## config.mk

```make
export PLATFORM = asap7
export DESIGN_NAME = ps2_rx_fifo
export DESIGN_NICKNAME = d
export VERILOG_FILES = /design/src/rtl/ps2_pkg.sv /design/src/rtl/ps2_sync_fifo.sv /design/src/rtl/ps2_rx_fifo.sv
export SDC_FILE = /design/constraint.sdc
export NUM_CORES = 1
export LEC_CHECK = 0
export BUFFER_PORTS_ARGS = -buffer_cell BUFx2_ASAP7_75t_R
export CAP_MARGIN = 10
export CORE_AREA = 1 1 14.9 15.1
export CORNER = TC
export CTS_BUF_LIST = BUFx2_ASAP7_75t_R
export CTS_CLUSTER_SIZE = 28
export DETAILED_ROUTE_END_ITERATION = 10
export DIE_AREA = 0 0 15.9 16.1
export SYNTH_ARGS = -nofsm -noshare
export SYNTH_HDL_FRONTEND = slang
export SYNTH_SLANG_ARGS = --single-unit
```

## constraint.sdc

```tcl
# times in ps, capacitances in fF
create_clock -name clk -period 330 [get_ports clk]
set_input_delay 0 -clock clk [delete_from_list [all_inputs] [get_ports clk]]
set_output_delay 0 -clock clk [all_outputs]
set_load 2 [all_outputs]
```

## src/rtl/ps2_pkg.sv

```systemverilog
// PS/2 receiver shared definitions.
// Frame layout, receive FSM states and scan-code constants.
package ps2_pkg;

  localparam int FRAME_BITS = 11;
  localparam int START_IDX  = 0;
  localparam int PARITY_IDX = 9;
  localparam int STOP_IDX   = 10;

  localparam logic [7:0] BREAK  = 8'hF0;
  localparam logic [7:0] EXTEND = 8'hE0;

  typedef enum logic [1:0] {
    IDLE,
    SHIFT,
    CHECK
  } rx_state_e;

  // Start low, stop high, odd parity over data+parity.
  function automatic logic frame_ok(
    input logic [FRAME_BITS-1:0] f
  );
    return !f[START_IDX] && f[STOP_IDX] &&
           (^f[PARITY_IDX:1]);
  endfunction

endpackage

```

## src/rtl/ps2_sync_fifo.sv

```systemverilog
// Generic single-clock byte FIFO.
// Extra pointer MSB separates full from empty.
module ps2_sync_fifo
  import ps2_pkg::*;
#(
  parameter int DEPTH_LOG2 = 3,
  parameter int W          = 8
) (
  input  logic         clk_i,
  input  logic         rst_ni,
  input  logic         wr_en_i,
  input  logic [W-1:0] wr_data_i,
  input  logic         rd_en_i,
  output logic         full_o,
  output logic         empty_o,
  output logic [W-1:0] head_o
);

  localparam int DEPTH = 1 << DEPTH_LOG2;
  localparam int PW    = DEPTH_LOG2 + 1;

  localparam logic [PW-1:0] MSB_ONLY =
    PW'(1) << DEPTH_LOG2;

  logic [PW-1:0] wptr_q, wptr_d;
  logic [PW-1:0] rptr_q, rptr_d;
  logic [W-1:0]  mem_q [DEPTH];
  logic          do_wr, do_rd;

  assign empty_o = (wptr_q == rptr_q);
  assign full_o  = ((wptr_q ^ rptr_q) == MSB_ONLY);
  assign head_o  = mem_q[rptr_q[DEPTH_LOG2-1:0]];

  assign do_wr = wr_en_i && !full_o;
  assign do_rd = rd_en_i && !empty_o;

  // Next pointer values; both may advance together.
  always_comb begin
    wptr_d = wptr_q;
    rptr_d = rptr_q;
    if (do_wr) wptr_d = wptr_q + PW'(1);
    if (do_rd) rptr_d = rptr_q + PW'(1);
  end

  // Pointer registers.
  always_ff @(posedge clk_i) begin
    if (!rst_ni) begin
      wptr_q <= '0;
      rptr_q <= '0;
    end else begin
      wptr_q <= wptr_d;
      rptr_q <= rptr_d;
    end
  end

  // Storage; contents are don't-care while empty.
  always_ff @(posedge clk_i) begin
    if (rst_ni && do_wr) begin
      mem_q[wptr_q[DEPTH_LOG2-1:0]] <= wr_data_i;
    end
  end

endmodule

```

## src/rtl/ps2_rx_fifo.sv

```systemverilog
// PS/2 keyboard frame receiver with byte FIFO.
// Synchroniser, receive FSM, timeout and pop edge.
module ps2_rx_fifo
  import ps2_pkg::*;
#(
  parameter int DEPTH_LOG2     = 3,
  parameter int SYNC_STAGES    = 3,
  parameter int TIMEOUT_CYCLES = 10000
) (
  input  logic       clk,
  input  logic       clrn,
  input  logic       ps2_clk,
  input  logic       ps2_data,
  input  logic       nextdata_n,
  output logic [7:0] data,
  output logic       ready,
  output logic       overflow,
  output logic       frame_err
);

  localparam int TW = $clog2(TIMEOUT_CYCLES + 1);
  localparam logic [TW-1:0] TO_LAST =
    TW'(TIMEOUT_CYCLES - 1);
  localparam logic [3:0] LAST_BIT = 4'(STOP_IDX);

  logic [SYNC_STAGES-1:0] kclk_q, kdat_q;
  logic                   nd_prev_q;

  rx_state_e             state_q, state_d;
  logic [3:0]            cnt_q, cnt_d;
  logic [FRAME_BITS-1:0] frame_q, frame_d;
  logic [TW-1:0]         to_q, to_d;
  logic                  ovf_q, ovf_d;
  logic                  ferr_q, ferr_d;

  logic       fall, bit_in;
  logic       wr_en, rd_en;
  logic       full, empty;
  logic [7:0] head;

  assign fall   = kclk_q[SYNC_STAGES-1] &&
                  !kclk_q[SYNC_STAGES-2];
  assign bit_in = kdat_q[SYNC_STAGES-2];

  // Pin synchronisers and consumer strobe history.
  always_ff @(posedge clk) begin
    if (!clrn) begin
      kclk_q    <= '1;
      kdat_q    <= '1;
      nd_prev_q <= 1'b1;
    end else begin
      kclk_q    <= {kclk_q[SYNC_STAGES-2:0], ps2_clk};
      kdat_q    <= {kdat_q[SYNC_STAGES-2:0], ps2_data};
      nd_prev_q <= nextdata_n;
    end
  end

  // Receive FSM next state, frame capture, checks.
  always_comb begin
    state_d = state_q;
    cnt_d   = cnt_q;
    frame_d = frame_q;
    to_d    = to_q;
    ovf_d   = ovf_q;
    ferr_d  = 1'b0;
    wr_en   = 1'b0;
    unique case (state_q)
      IDLE: begin
        if (fall) begin
          frame_d            = '0;
          frame_d[START_IDX] = bit_in;
          cnt_d              = 4'd1;
          to_d               = '0;
          state_d            = SHIFT;
        end
      end
      SHIFT: begin
        if (fall) begin
          frame_d[cnt_q] = bit_in;
          to_d           = '0;
          if (cnt_q == LAST_BIT) begin
            cnt_d   = 4'd0;
            state_d = CHECK;
          end else begin
            cnt_d = cnt_q + 4'd1;
          end
        end else if (to_q == TO_LAST) begin
          state_d = IDLE;
          cnt_d   = 4'd0;
          frame_d = '0;
          to_d    = '0;
        end else begin
          to_d = to_q + TW'(1);
        end
      end
      CHECK: begin
        state_d = IDLE;
        if (frame_ok(frame_q)) begin
          if (full) ovf_d = 1'b1;
          else      wr_en = 1'b1;
        end else begin
          ferr_d = 1'b1;
        end
      end
      default: state_d = IDLE;
    endcase
  end

  // Receive FSM and status registers.
  always_ff @(posedge clk) begin
    if (!clrn) begin
      state_q <= IDLE;
      cnt_q   <= 4'd0;
      frame_q <= '0;
      to_q    <= '0;
      ovf_q   <= 1'b0;
      ferr_q  <= 1'b0;
    end else begin
      state_q <= state_d;
      cnt_q   <= cnt_d;
      frame_q <= frame_d;
      to_q    <= to_d;
      ovf_q   <= ovf_d;
      ferr_q  <= ferr_d;
    end
  end

  assign rd_en = nd_prev_q && !nextdata_n && !empty;

  ps2_sync_fifo #(
    .DEPTH_LOG2(DEPTH_LOG2),
    .W         (8)
  ) u_fifo (
    .clk_i    (clk),
    .rst_ni   (clrn),
    .wr_en_i  (wr_en),
    .wr_data_i(frame_q[8:1]),
    .rd_en_i  (rd_en),
    .full_o   (full),
    .empty_o  (empty),
    .head_o   (head)
  );

  assign ready     = !empty;
  assign data      = ready ? head : 8'h00;
  assign overflow  = ovf_q;
  assign frame_err = ferr_q;

endmodule

```

# Word level (Yosys, flattened, before mapping)
# Memory sizes are Yosys's and may differ from the RTL's. A register that Yosys moved wholly into a read port is not among the register bits.
# Cells that the tools add are included.
totals:
  elab_cells: 80
  in_bits: 5
  ff_bits: 47
  n_memories: 1
  ram_bits: 64
classes:
  n_addsub: 4
  n_eq_ne: 9
  n_lt_le_gt_ge: 2
  n_bitwise: 1
  mux: 30
  reduce_logical: 22
mem_list:
  columns: ["name", "depth", "word_bits", "rd", "rd_clocked_by_memory_dff", "write_ports", "line", "text"]
  rows:
  - ["u_fifo.mem_q", 8, 8, 1, 1, 1, "ps2_sync_fifo.sv:27", "logic [W-1:0] mem_q [DEPTH];"]
ops:
  columns: ["cell", "n"]
  rows:
  - ["14-bit two-way mux", 3]
  - ["11-bit two-way mux", 3]
  - ["14-bit case mux with 2 select lines", 1]
  - ["11-bit case mux with 2 select lines", 1]
  - ["4-bit two-way mux", 4]
  - ["14-bit by 1-bit adder with 14-bit output (second input constant)", 1]
  - ["14-bit == test (second input constant)", 1]
  - ["4-bit by 1-bit adder with 4-bit output (second input constant)", 3]
  - ["11-bit bitwise mux", 1]
  - ["1-bit logical AND", 9]
  - ["3-bit AND reduction", 3]
  - ["9-bit parity", 1]
  - ["4-bit == test (second input constant)", 2]
  - ["2-bit two-way mux", 4]
  - ["8-bit two-way mux", 1]
  - ["4-bit case mux with 2 select lines", 1]
  - ["1-bit two-way mux", 7]
  - ["3-bit two-way mux", 2]
  - ["3-bit != test (second input constant)", 2]
  - ["1-bit logical NOT", 5]
  - ["4-bit by 5-bit < comparator with 1-bit output (second input constant)", 1]
  - ["1-bit demux with 4-bit select", 1]
  - ["4-bit == test", 1]
  - ["4-bit by 1-bit greater-or-equal comparator with 1-bit output (second input constant)", 1]
  - ["other kinds (8)", 9]

# Longest topological paths before layout
# Gate-level depths: netlist of the first run.
logic_depth:
  depth_word: 9
  depth_mapped: 9
  depth_no_buf: 6

# Hierarchy
# From an unflattened synthesis of the first run, not the netlist that was laid out.
unflattened:
  hier_cells: 681
  area_unflattened_um2: 84.943
modules_own_cells:
  columns: ["mod", "n_inst", "seq_area_each_um2", "area_each_um2", "cells_per_inst"]
  rows:
  - ["ps2_sync_fifo", 1, 21.870, 54.792, 447]
  - ["ps2_rx_fifo", 1, 11.372, 30.151, 234]

# Least setup slack after synthesis of the first run
# No wires, ideal clock.
synth_timing:
  kind: "register to register"
  startpoint: "register to_q[0]"
  endpoint: "register to_q[13]"
  required_time_ps: 309.8
  stages_incl_launch_ff: 7
  path_buffers: 0
  arrival_time_ps: 321.7
  setup_time_ps: 20.2
  path_slack_ps: -11.9
  cell_sequence: "DFFHQNx1 > OR4x1 > OR5x1 > OR3x1 > OR4x1 > XOR2x2 > AND3x2"
synth_between:
  elab_chain_len: 4
synth_rtl:
  columns: ["item", "line", "text"]
  rows:
  - ["start: declaration", "ps2_rx_fifo.sv:32", "logic [TW-1:0] to_q, to_d;"]
  - ["start signal: assignment", "ps2_rx_fifo.sv:122", "to_q <= to_d;"]
  - ["14-bit by 1-bit adder with 14-bit output or 14-bit == test (tied branches)", "ps2_rx_fifo.sv:93, ps2_rx_fifo.sv:87", null]
  - ["14-bit two-way mux *", "ps2_rx_fifo.sv:87", "end else if (to_q == TO_LAST) begin"]
  - ["14-bit two-way mux *", "ps2_rx_fifo.sv:78", "if (fall) begin"]
  - ["14-bit case mux with 2 select lines *", "ps2_rx_fifo.sv:67", "unique case (state_q)"]
# Every way passes the cells marked *; elsewhere a longest branch is shown, timed or not.
# A chain may end at the register's enable or synchronous reset.

# Worst setup path after layout of the first run
layout_timing:
  startpoint: "register to_q[2]"
  endpoint: "register frame_q[7]"
layout_between:
  elab_chain_len: 3
layout_rtl:
  columns: ["item", "line", "text"]
  rows:
  - ["14-bit == test", "ps2_rx_fifo.sv:87", null]
  - ["3-bit != test (no source line)", null, null]
  - ["3-bit AND reduction (no source line)", null, null]
  - ["end signal: assignment", "ps2_rx_fifo.sv:121", "frame_q <= frame_d;"]
  - ["end: declaration", "ps2_rx_fifo.sv:31", "logic [FRAME_BITS-1:0] frame_q, frame_d;"]
# Every way passes these cells.

==> impl_results.md, run 1 <==
- Hold violation count in the final report: 0
- Synth area leaders: DFFHQNx1, AOI21x1, AND4x1, OA21x2, NAND2x1
- First-pass DRT Iterations: 4
- Leakage: 95.5 nW
- # port buffers: 15
- Required @ worst endpoint: 406 ps
- GPL Wtd Cong: 0.588
- CP max stage cell: DFFHQNx1
- Crit path capture type: register
- Vias per cell: 7.28
- Final worst-path cycle share: 0.965
- Synth Area per Inst: 0.128 sq um
- Wire length on M3: 812 um
- Clock-pin slew on the worst setup and hold paths: 33 ps
- Largest area contributor in the netlist: DFFHQNx1
- Fmax: 3.14 GHz
- Worst-margin pin slew: 134 ps
- Ys Warns: 1
- Kind of critical path: register to register
- Setup WS post-layout: 11.5 ps
- Die extent in y: 16.1 um
- PD cells: 7120 nW/um^2
- Synth cell types: 27
- Top Layer Used: M5
- Post-synth top cells: DFFHQNx1, INVx1, AOI21x1
- Most common cell in the netlist: DFFHQNx1
- Fraction of registers with async set/reset: 0
- Worst-path cell chain: OR4x1, BUFx3, OR4x1, OR3x1, AOI21x1, BUFx3, AOI21x1, OA21x2
- Slew Limit Headroom: 0.582
- Arrival time of the worst setup path: 395 ps
- Total power: 0.656 mW
- Cell area after synthesis: 84.7 sq um
- Status: finished, final reports clean
- Total Routing Usage GR: 0.0785
- Total CTS buffers: 17
- # diodes: 0
- Die ar.: 256 sq um
- Sequential-to-total area share from yosys stat: 0.392
- Clock sink total: 114
- Ys flop type: DFFHQNx1
- Pre-CTS setup slack: 19.1 ps
- CTS tree: built
- Final Cell Area: 92.2 sq um
- Largest net degree at the start of global routing: 49
- Syn Nets: 666
- Layout area overhead: 8.92%
- Worst skew pair latency: 81 ps
- Chip width: 15.9 um
- DRC viols: 0
- ANT nets after route: 0
- DR iter-0 viols: 221
- Initial Util: 0.445
- Mapped Cells: 661
- Skew final: 7.51 ps
- CORE AREA: 190 sq um
- Gr ovfl total: 0
- Hold slack final: 9.11 ps
- WL/cell: 2.02 um
- Post-placement cell area: 87.9 sq um
- HP Class: primary input to register
- # nets final: 703
- Setup TNS: 0 ps
- Max-cap violations: 0
- M4 wire len: 108 um
- Tmin final: 319 ps
- Unrepaired setup endpoints after global routing: false
- Number of global-route vias before repair: 5352
- CP Max Fanout: 10
- H-tree Lvls: 4
- Share of post-route cells with drive strength above 1: 0.328
- Slowest Stage Delay on Critical Path: 65 ps
- Final Setup Violations: 0
- Maximum vdd drop: 2.15 mV
- First-pass GRT wire length: 2580 um
- Total Wirelength: 1640 um
- Yosys top cell area share: 0.392
- CP Launch Type: register
- Seq cells post-synth: 114
- Routed M2 length: 679 um
- Max Root-Sink Buffers: 2
- Routed vias: 5910
- DP Wirelength: 1180 um
- Num rows: 51
- Clk root buf: BUFx2
- Pins Over Slew Limit: 0
- Ports: 16
[what timing repair did]
item / CTS / global route
gates resized for setup: 0 / 9
hold buffers: 17 / 0
gates cloned: 0 / 2
endpoints found under the setup margin: 8 / 8
hold endpoints to repair: 18 / 0
setup buffers: 1 / 2
[sequential cells by signal, summed over array words and instances (netlist names), named ones only]
register and cells:
cnt_q 4, frame_err 1, frame_q 11, kclk_q 3, kdat_q 2, nd_prev_q 1
overflow 1, state_q 2, to_q 14, u_fifo.mem_q 64, u_fifo.rptr_q 4, u_fifo.wptr_q 4
[metal layers]
layer	GRT usage	vias up
M7	0	-
M4	0.0236	33
M6	0	0
M1	-	2405
M5	0.0206	0
M3	0.157	276
M2	0.182	3196
[layout by cell type, fill, tap and decap left out, types with 2 or more instances in the layout]
cell | Yosys | routed
DFFHQNx1 | 114 | 113
INVx1 | 68 | 67
AOI21x1 | 56 | 56
AND4x1 | 52 | 52
NAND2x1 | 50 | 50
BUFx2 | 41 | 50
OA21x2 | 48 | 48
AND3x1 | 39 | 39
OA211x2 | 35 | 35
OR4x1 | 33 | 33
BUFx3 | 12 | 31
OR3x1 | 30 | 30
AO21x1 | 15 | 15
AND2x2 | 13 | 13
XNOR2x2 | 11 | 11
XOR2x2 | 10 | 10
INVx2 | 0 | 8
OR5x1 | 8 | 8
NOR2x1 | 8 | 8
OR2x2 | 6 | 6
BUFx6f | 2 | 6
INVx3 | 0 | 4
OAI21x1 | 3 | 3
XNOR2x1 | 2 | 2
BUFx4f | 0 | 2
BUFx12f | 0 | 2
[path summary, 6_finish.rpt]
path	slack, ps	cells past startpoint	endpoint	from
worst max register to register	11	8	frame_q[7]	to_q[2]
worst min-delay path	9	7	register	nextdata_n
worst min register to register	46	1	kclk_q[1]	kclk_q[0]
worst max-delay path	11	8	frame_q[7]	to_q[2]
[worst max-delay path, delay by kind of cell, from the launching register on]
kind                   cells  cell delay, ps
AOI/OAI and AO/OA          3              60
buffers and inverters      2              59
DFF                        1              65
and+or+nand+nor            3             127
[kinds of logic after synthesis]
| family | Yosys count | share of synthesized area |
|---|---|---|
| AO/OA/AOI/OAI | 159 | 0.207 |
| buffers and inverters | 123 | 0.0862 |
| flip-flops | 114 | 0.392 |
| AND/OR/NAND/NOR | 242 | 0.270 |
| XOR/XNOR | 23 | 0.0439 |
[report_power, final]
group	internal [mW]	switching [mW]	leakage, nW
clock network	0.0676	0.158	2.12
logic	0.00966	0.0133	68.7
registers	0.407	0.00128	24.7
[layout make-up]
cell class | count | area (sq um)
inverter | 68 | 2.99
multi-input combinational | 424 | 44.1
timing repair buffer | 73 | 6.68
sequential | 114 | 33.3
clock inverter | 13 | 0.889
clock buffer | 18 | 1.31
fill | 981 | 98.1
tap | 102 | 2.97
[metrics by stage]
step                instances  utilization
floorplan                 661            -
global placement          759        0.462
detailed placement        759        0.462
CTS                       808        0.480
global route              812        0.485
finish                    812        0.485
Power figures use the tool's default switching activity.
==> run 2, diff against run 1 <==
--- a/config.mk
+++ b/config.mk
@@ -13,6 +13,9 @@
 export CTS_CLUSTER_SIZE = 28
 export DETAILED_ROUTE_END_ITERATION = 10
 export DIE_AREA = 0 0 15.9 16.1
+export SLEW_MARGIN = 10
 export SYNTH_ARGS = -nofsm -noshare
 export SYNTH_HDL_FRONTEND = slang
+export SYNTH_HIERARCHICAL = 1
+export SYNTH_MINIMUM_KEEP_SIZE = 0
 export SYNTH_SLANG_ARGS = --single-unit
==> impl_results.md, run 2 <==
- Status: complete, but fails checks
- Failing checks: negative setup slack
- Tmin final: 405 ps (+86.6 ps)
- Pre-CTS setup slack: -71.5 ps (-90.6 ps)
- M4 wire len: 131 um (+21%)
- Setup TNS: -4338 ps (-4338 ps)
- Num rows: 51 (unchanged)
- Most used cell, CP: XNOR2x1
- Min-Delay Startpoint: clrn
- CTS tree: built
- Dpl cells: 802 (+5.7%)
- Chip width: 15.9 um (unchanged)
- First-pass DRT Iterations: 4 (unchanged)
- Largest net degree at the start of global routing: 49 (unchanged)
- Sequential share of power: 0.626 (+0.005)
- Die extent in y: 16.1 um (unchanged)
- Gr ovfl total: 0 (unchanged)
- Hold slack final: 8.90 ps (-0.212 ps)
- Worst-margin pin slew: 156 ps (+22.3 ps)
- Commonest non-fill, non-tap cell in the layout: DFFHQNx1
- Seq cells post-synth: 114 (unchanged)
- Wire length on M3: 843 um (+3.8%)
- Unrepaired setup endpoints after global routing: true
- Setup WS post-layout: -75.1 ps (-86.6 ps)
- Total CTS buffers: 17 (unchanged)
- # diodes: 0 (unchanged)
- Share of post-route cells with drive strength above 1: 0.392 (+0.0635)
- Required @ worst endpoint: 406 ps (about the same)
- Worst skew pair latency: 80 ps (about the same)
- CORE AREA: 190 sq um (unchanged)
- Most common cell in the netlist: DFFHQNx1
- Hold violation count in the final report: 0 (unchanged)
- Ports: 16 (unchanged)
- Simple-Gate Fraction of Synth Area: 0.254 (-0.0164)
- Final worst-path cycle share: 1.23 (+0.262)
- ANT nets after route: 0 (unchanged)
- # nets final: 760 (+8.1%)
- Crit path capture type: register
- CP Max Fanout: 4 (-6)
- Max Root-Sink Buffers: 2 (unchanged)
- CP max stage cell: DFFHQNx1
- Post-placement cell area: 89.2 sq um (+1.5%)
- Initial Util: 0.446 (+0.00130)
- Syn Nets: 686 (+3.0%)
- Kind of critical path: register to register
- Layout Utilization: 0.507 (+0.0227)
- Cell area after synthesis: 84.9 sq um (+0.29%)
- WL/cell: 1.94 um (-3.8%)
- Internal power: 0.492 mW (+1.8%)
- Synth cell types: 36 (+33%)
- Top Layer Used: M5
- Synth area leaders: DFFHQNx1, AND3x1, OA21x2, AO21x1, INVx1
- HP Class: primary input to register
- Arrival time of the worst setup path: 481 ps (+86 ps)
- Largest family of logic cells by synthesized area: simple AND/OR/NAND/NOR gates
- Finished Layout Cells: 868 (+6.9%)
- Mapped Cells: 681 (+3.0%)
- Combinational Power Share: 0.044 (+0.009)
- Fraction of registers with async set/reset: 0 (unchanged)
- Layout area overhead: 13.7%
- Ys flop type: DFFHQNx1
- Max-cap violations: 0 (unchanged)
- Total Routing Usage GR: 0.0831 (+0.00459)
- DRC viols: 0 (unchanged)
- Final Setup Violations: 73 (+73)
- Yosys top cell area share: 0.391 (-0.00115)
- Most frequent cells in the layout: DFFHQNx1, INVx1, AND3x1
- NetSw: 0.165 mW (-4.2%)
- # port buffers: 15 (unchanged)
- Compound-cell area share of the yosys netlist: 0.216 (+0.00884)
- DP Wirelength: 1100 um (-6.5%)
- Clock sink total: 114 (unchanged)
- Number of global-route vias before repair: 5572 (+4.1%)
- Vias per cell: 6.77 (-7.0%)
- Sequential-to-total area share from yosys stat: 0.391 (-0.00115)
- H-tree Lvls: 4 (unchanged)
- Worst-path cell chain: XNOR2x2, XNOR2x1, XNOR2x1, XNOR2x1, OR5x1, NOR2x1, INVx3, OR5x1, BUFx3, OR3x1, OA21x2
- Crit Reg-Reg Startpoint: frame_q[7]
- Sw frac: 0.251 (-0.0116)
- Leakage: 110 nW (+15%)
- Slew Limit Headroom: 0.512 (-0.0698)
- Clk pwr share: 0.331 (-0.012)
- Ys Warns: 33 (+32)
- Clk root buf: BUFx2
- Synth Area per Inst: 0.125 sq um (-2.7%)
- PD cells: 6810 nW/um^2 (-4.3%)
- Skew final: 7.22 ps (-0.292 ps)
- XOR/XNOR share of the synthesized area: 0.0386 (-0.00528)
- Total Wirelength: 1680 um (+2.8%)
- GPL Wtd Cong: 0.557 (-5.2%)
- Largest area contributor in the netlist: DFFHQNx1
- Total power: 0.658 mW (+0.19%)
- Adder-cell share of the synthesized area: 0 (unchanged)
- CP Launch Type: register
- First-pass GRT wire length: 2710 um (+5.3%)
- DR iter-0 viols: 159 (-28%)
- Setup crit start: frame_q[7]
- Post-synth top cells: DFFHQNx1, INVx1, AND3x1
- Max reg flops: 64 (unchanged)
- Die ar.: 256 sq um (unchanged)
- Routed M2 length: 691 um (+1.8%)
- Maximum vdd drop: 2.47 mV (+15%)
- Final Cell Area: 96.6 sq um (+4.7%)
- Slowest Stage Delay on Critical Path: 62 ps (-3 ps)
- Routed vias: 5875 (-0.59%)
- Clock-pin slew on the worst setup and hold paths: 30 ps (-3 ps)
- Pins Over Slew Limit: 0 (unchanged)
- Fmax: 2.47 GHz (-21%)
## run 2: cell types whose count changed after synthesis, moves of 6 or more
cell,before,now
BUFx3,12,2
NOR2x1,8,17
AO21x1,15,54
BUFx2,41,25
NAND2x1,50,39
AOI21x1,56,14
OR4x1,33,10
AND4x1,52,5
INVx1,68,98
OR5x1,8,2
AO21x2,0,20
OR3x1,30,47
AND3x1,39,62
## run 2: final timing paths
| check | cells past startpoint | end | slack, ps |
|---|---|---|---|
| hold reg to reg | 1 | kclk_q[1] | 42 |
| hold / removal | 5 | u_fifo/wptr_q[1] | 9 |
| setup reg to reg | 11 | u_fifo/mem_q[3][2] | -75 |
| setup / recovery | 11 | u_fifo/mem_q[3][2] | -75 |
## run 2: cell type report
type                            count  area, sq um
Tap cell                          102         2.97
Inverter                           99         4.55
Multi-Input combinational cell    430         44.3
Timing Repair Buffer               93         9.46
Clock buffer                       21         1.53
Sequential cell                   114         33.3
Clock inverter                      9        0.539
Fill cell                        1021         93.8
## run 2: per-layer routing
layer,vias up,track usage
M7,-,0
M6,0,0
M3,269,0.167
M2,3155,0.194
M4,16,0.0283
M5,0,0.0152
M1,2435,-
## run 2: power groups by stage
stage | combinational, mW | clock (mW) | sequential (mW)
2_1_floorplan | 0.0240 | 0 | 0.429
3_3_place_gp | 0.0253 | 0 | 0.429
3_5_place_dp | 0.0253 | 0 | 0.429
4_1_cts | 0.0289 | 0.221 | 0.411
5_1_grt | 0.0303 | 0.235 | 0.411
6_report | 0.0288 | 0.217 | 0.411
## run 2: worst max-delay path: cells and delay by family, from the launching register on
| kind | cells | cell delay, ps |
|---|---|---|
| flip-flops | 1 | 62 |
| XOR/XNOR | 4 | 112 |
| AND/OR/NAND/NOR | 4 | 163 |
| AO/OA/AOI/OAI | 1 | 18 |
| buffers and inverters | 2 | 44 |
## run 2: what timing repair did
item / in CTS / in global routing
setup buffers: 6 / 3
endpoints found under the setup margin: 77 / 77
gates resized for setup: 62 / 1
hold endpoints to repair: 21 / 0
cloned: 11 / 0
hold buffers: 17 / 0
pin swaps: 50 / 17
## run 2: cell families (layout without fill, tap and decap cells)
kind of cell,Yosys count,after routing
flops,114,114
compound gates,179,179
simple gates,231,231
xor+xnor,20,20
buf+inv,137,222
==> run 3, diff against run 2 <==
--- a/config.mk
+++ b/config.mk
@@ -5,14 +5,15 @@
 export SDC_FILE = /design/constraint.sdc
 export NUM_CORES = 1
 export LEC_CHECK = 0
+export ABC_AREA = 1
 export BUFFER_PORTS_ARGS = -buffer_cell BUFx2_ASAP7_75t_R
 export CAP_MARGIN = 10
-export CORE_AREA = 1 1 14.9 15.1
+export CORE_AREA = 1 1 16.2 16.4
 export CORNER = TC
 export CTS_BUF_LIST = BUFx2_ASAP7_75t_R
 export CTS_CLUSTER_SIZE = 28
 export DETAILED_ROUTE_END_ITERATION = 10
-export DIE_AREA = 0 0 15.9 16.1
+export DIE_AREA = 0 0 17.2 17.4
 export SLEW_MARGIN = 10
 export SYNTH_ARGS = -nofsm -noshare
 export SYNTH_HDL_FRONTEND = slang
==> impl_results.md, run 3 <==
- Max-cap violations: 0 (unchanged)
- GPL Wtd Cong: 0.582 (+4.5%)
- Cell area after synthesis: 102 sq um (+20%)
- WL/cell: 1.93 um (-0.71%)
- Crit path capture type: register
- H-tree Lvls: 4 (unchanged)
- DP Wirelength: 1430 um (+30%)
- Initial Util: 0.443 (-0.00292)
- Synth cell types: 36 (unchanged)
- Final Cell Area: 114 sq um (+18%)
- Syn Nets: 821 (+20%)
- Skew final: 8.64 ps (+1.42 ps)
- Hold slack final: 5.37 ps (-3.53 ps)
- # nets final: 896 (+18%)
- Largest net degree at the start of global routing: 33 (-33%)
- First-pass GRT wire length: 3080 um (+14%)
- Die ar.: 299 sq um (+17%)
- Dpl cells: 954 (+19%)
- Setup TNS: -635 ps (+3702 ps)
- DR iter-0 viols: 102 (-36%)
- Worst Path Buf+Inv: 3 (+1)
- Arrival time of the worst setup path: 409 ps (-72 ps)
- CP Max Fanout: 7 (+3)
- Sequential-to-total area share from yosys stat: 0.327 (-0.0645)
- DRC viols: 0 (unchanged)
- Leakage: 114 nW (+3.3%)
- CP max stage cell: DFFHQNx1
- Max Root-Sink Buffers: 2 (unchanged)
- Synth area leaders: DFFHQNx1, NAND3x1, OAI21x1, NAND2x1, AO21x1
- Worst-margin pin slew: 176 ps (+20.3 ps)
- Fill cells: 1151 (+13%)
- # port buffers: 15 (unchanged)
- Top Family by Delay on Critical Path: XOR/XNOR gates
- Ys flop type: DFFHQNx1
- CORE AREA: 229 sq um (+21%)
- Status: complete, but fails checks
- Number of global-route vias before repair: 6257 (+12%)
- Share of post-route cells with drive strength above 1: 0.248 (-0.144)
- Register area: 33.2 sq um (about the same)
- Clock-pin slew on the worst setup and hold paths: 32 ps (+2 ps)
- Clk root buf: BUFx2
- Chip width: 17.2 um (+8.2%)
- Multi-input gate area: 58.3 sq um (+32%)
- Hold violation count in the final report: 0 (unchanged)
- Total CTS buffers: 17 (unchanged)
- Layout area overhead: 11.7%
- Kind of critical path: register to register
- Worst-path cell chain: XOR2x2, XOR2x2, NOR2x1, OAI21x1, AOI21x1, AND2x2, INVx2, AOI21x1, BUFx6f, NAND2x2, BUFx6f, OAI21x1, NAND2x2
- Post-synth top cells: INVx1, DFFHQNx1, NAND2x1
- Top Layer Used: M5
- Synth Area per Inst: 0.125 sq um (about the same)
- Slowest Stage Delay on Critical Path: 69 ps (+7 ps)
- Routed M2 length: 808 um (+17%)
- M4 wire len: 72 um (-45%)
- Clock sink total: 114 (unchanged)
- Tmin final: 343 ps (-62.4 ps)
- CTS tree: built
- Die extent in y: 17.4 um (+8.1%)
- Maximum vdd drop: 2.37 mV (-4.1%)
- Yosys top cell area share: 0.327 (-0.0645)
- Ys Warns: 33 (unchanged)
- Ports: 16 (unchanged)
- Fraction of registers with async set/reset: 0 (unchanged)
- Num rows: 56 (+9.8%)
- Fmax: 2.92 GHz (+18%)
- Gr ovfl total: 0 (unchanged)
- Max reg flops: 64 (unchanged)
- Final worst-path cycle share: 1.04 (-0.189)
- Most common cell in the netlist: INVx1
- Final Setup Violations: 68 (-6.8%)
- # diodes: 0 (unchanged)
- Wire length on M3: 1050 um (+24%)
- Worst skew pair latency: 83 ps (+3 ps)
- First-pass DRT Iterations: 4 (unchanged)
- Required @ worst endpoint: 396 ps (-10 ps)
- Most frequent cells in the layout: INVx1, DFFHQNx1, NAND2x1
- Post-placement cell area: 107 sq um (+20%)
- Failing checks: negative setup slack
- Unrepaired setup endpoints after global routing: true
- ANT nets after route: 0 (unchanged)
- HP Class: primary input to register
- Routed vias: 6625 (+13%)
- PD cells: 5970 nW/um^2 (-12%)
- Slew Limit Headroom: 0.449 (-0.0634)
- Vias per cell: 6.53 (-3.6%)
- Seq cells post-synth: 114 (unchanged)
- Finished Layout Cells: 1015 (+17%)
- Layout Utilization: 0.495 (-0.0120)
- Setup WS post-layout: -12.7 ps (+62.4 ps)
- Total Routing Usage GR: 0.0805 (-0.00262)
- CP Launch Type: register
- Total Wirelength: 1950 um (+16%)
- Mapped Cells: 816 (+20%)
- Largest area contributor in the netlist: DFFHQNx1
- Pins Over Slew Limit: 0 (unchanged)
[run 3: final cells by class]
class                      count  share of cell area
inverter                     125              0.0508
clock inverter                12             0.00744
sequential                   114               0.292
multi-input combinational    530               0.513
clock buffer                  19              0.0122
timing repair buffer         103              0.0952
tap                          112              0.0287
[run 3: cell families after synthesis]
| kind of cell | share of synthesized area |
|---|---|
| and+or+nand+nor | 0.313 |
| DFF | 0.327 |
| AOI/OAI and AO/OA | 0.229 |
| xor gates and xnor gates | 0.0292 |
| buffers and inverters | 0.102 |
[run 3: layer usage]
layer | global-route usage | vias to the layer above
M3 | 0.175 | 169
M5 | 0.0162 | 0
M2 | 0.178 | 3673
M6 | 0 | 0
M4 | 0.0191 | 18
M7 | 0 | -
M1 | - | 2765
[run 3: power by group]
group / switching [mW] / internal (mW) / total, mW
Combinational: 0.0250 / 0.0120 / 0.0370
Sequential: 0.00178 / 0.408 / 0.409
Clock: 0.162 / 0.0700 / 0.232
[run 3: worst paths after layout]
path	endpoint	cells after the start	slack (ps)	start
max	u_fifo/mem_q[5][2]	13	-13	frame_q[1]
max reg2reg	u_fifo/mem_q[5][2]	13	-13	frame_q[1]
min	nd_prev_q	7	5	nextdata_n
min reg2reg	kdat_q[1]	1	46	kdat_q[0]
[run 3: worst register-to-register path: stages, from the launching register on]
cell      delay, ps
DFFHQNx1         69
XOR2x2           42
XOR2x2           37
NOR2x1           11
OAI21x1          14
AOI21x1          14
AND2x2           27
INVx2             9
AOI21x1          10
BUFx6f           24
NAND2x2          18
BUFx6f           25
OAI21x1          16
NAND2x2          14
[run 3: metrics by stage]
step	worst slack [ps]	total power [mW]
floorplan	-38.4	0.457
global placement	-20.6	0.460
detailed placement	-27.5	0.461
CTS	-13.5	0.681
global route	-24.9	0.694
finish	-12.7	0.678
[run 3: repair_timing]
| action | CTS | global route |
|---|---|---|
| hold buffers | 20 | 0 |
| setup buffers | 2 | 3 |
| setup endpoints to repair | 75 | 76 |
| resized for setup | 9 | 36 |
| hold endpoints to repair | 39 | 0 |
| pin swaps | 17 | 26 |
| cloned | 0 | 5 |
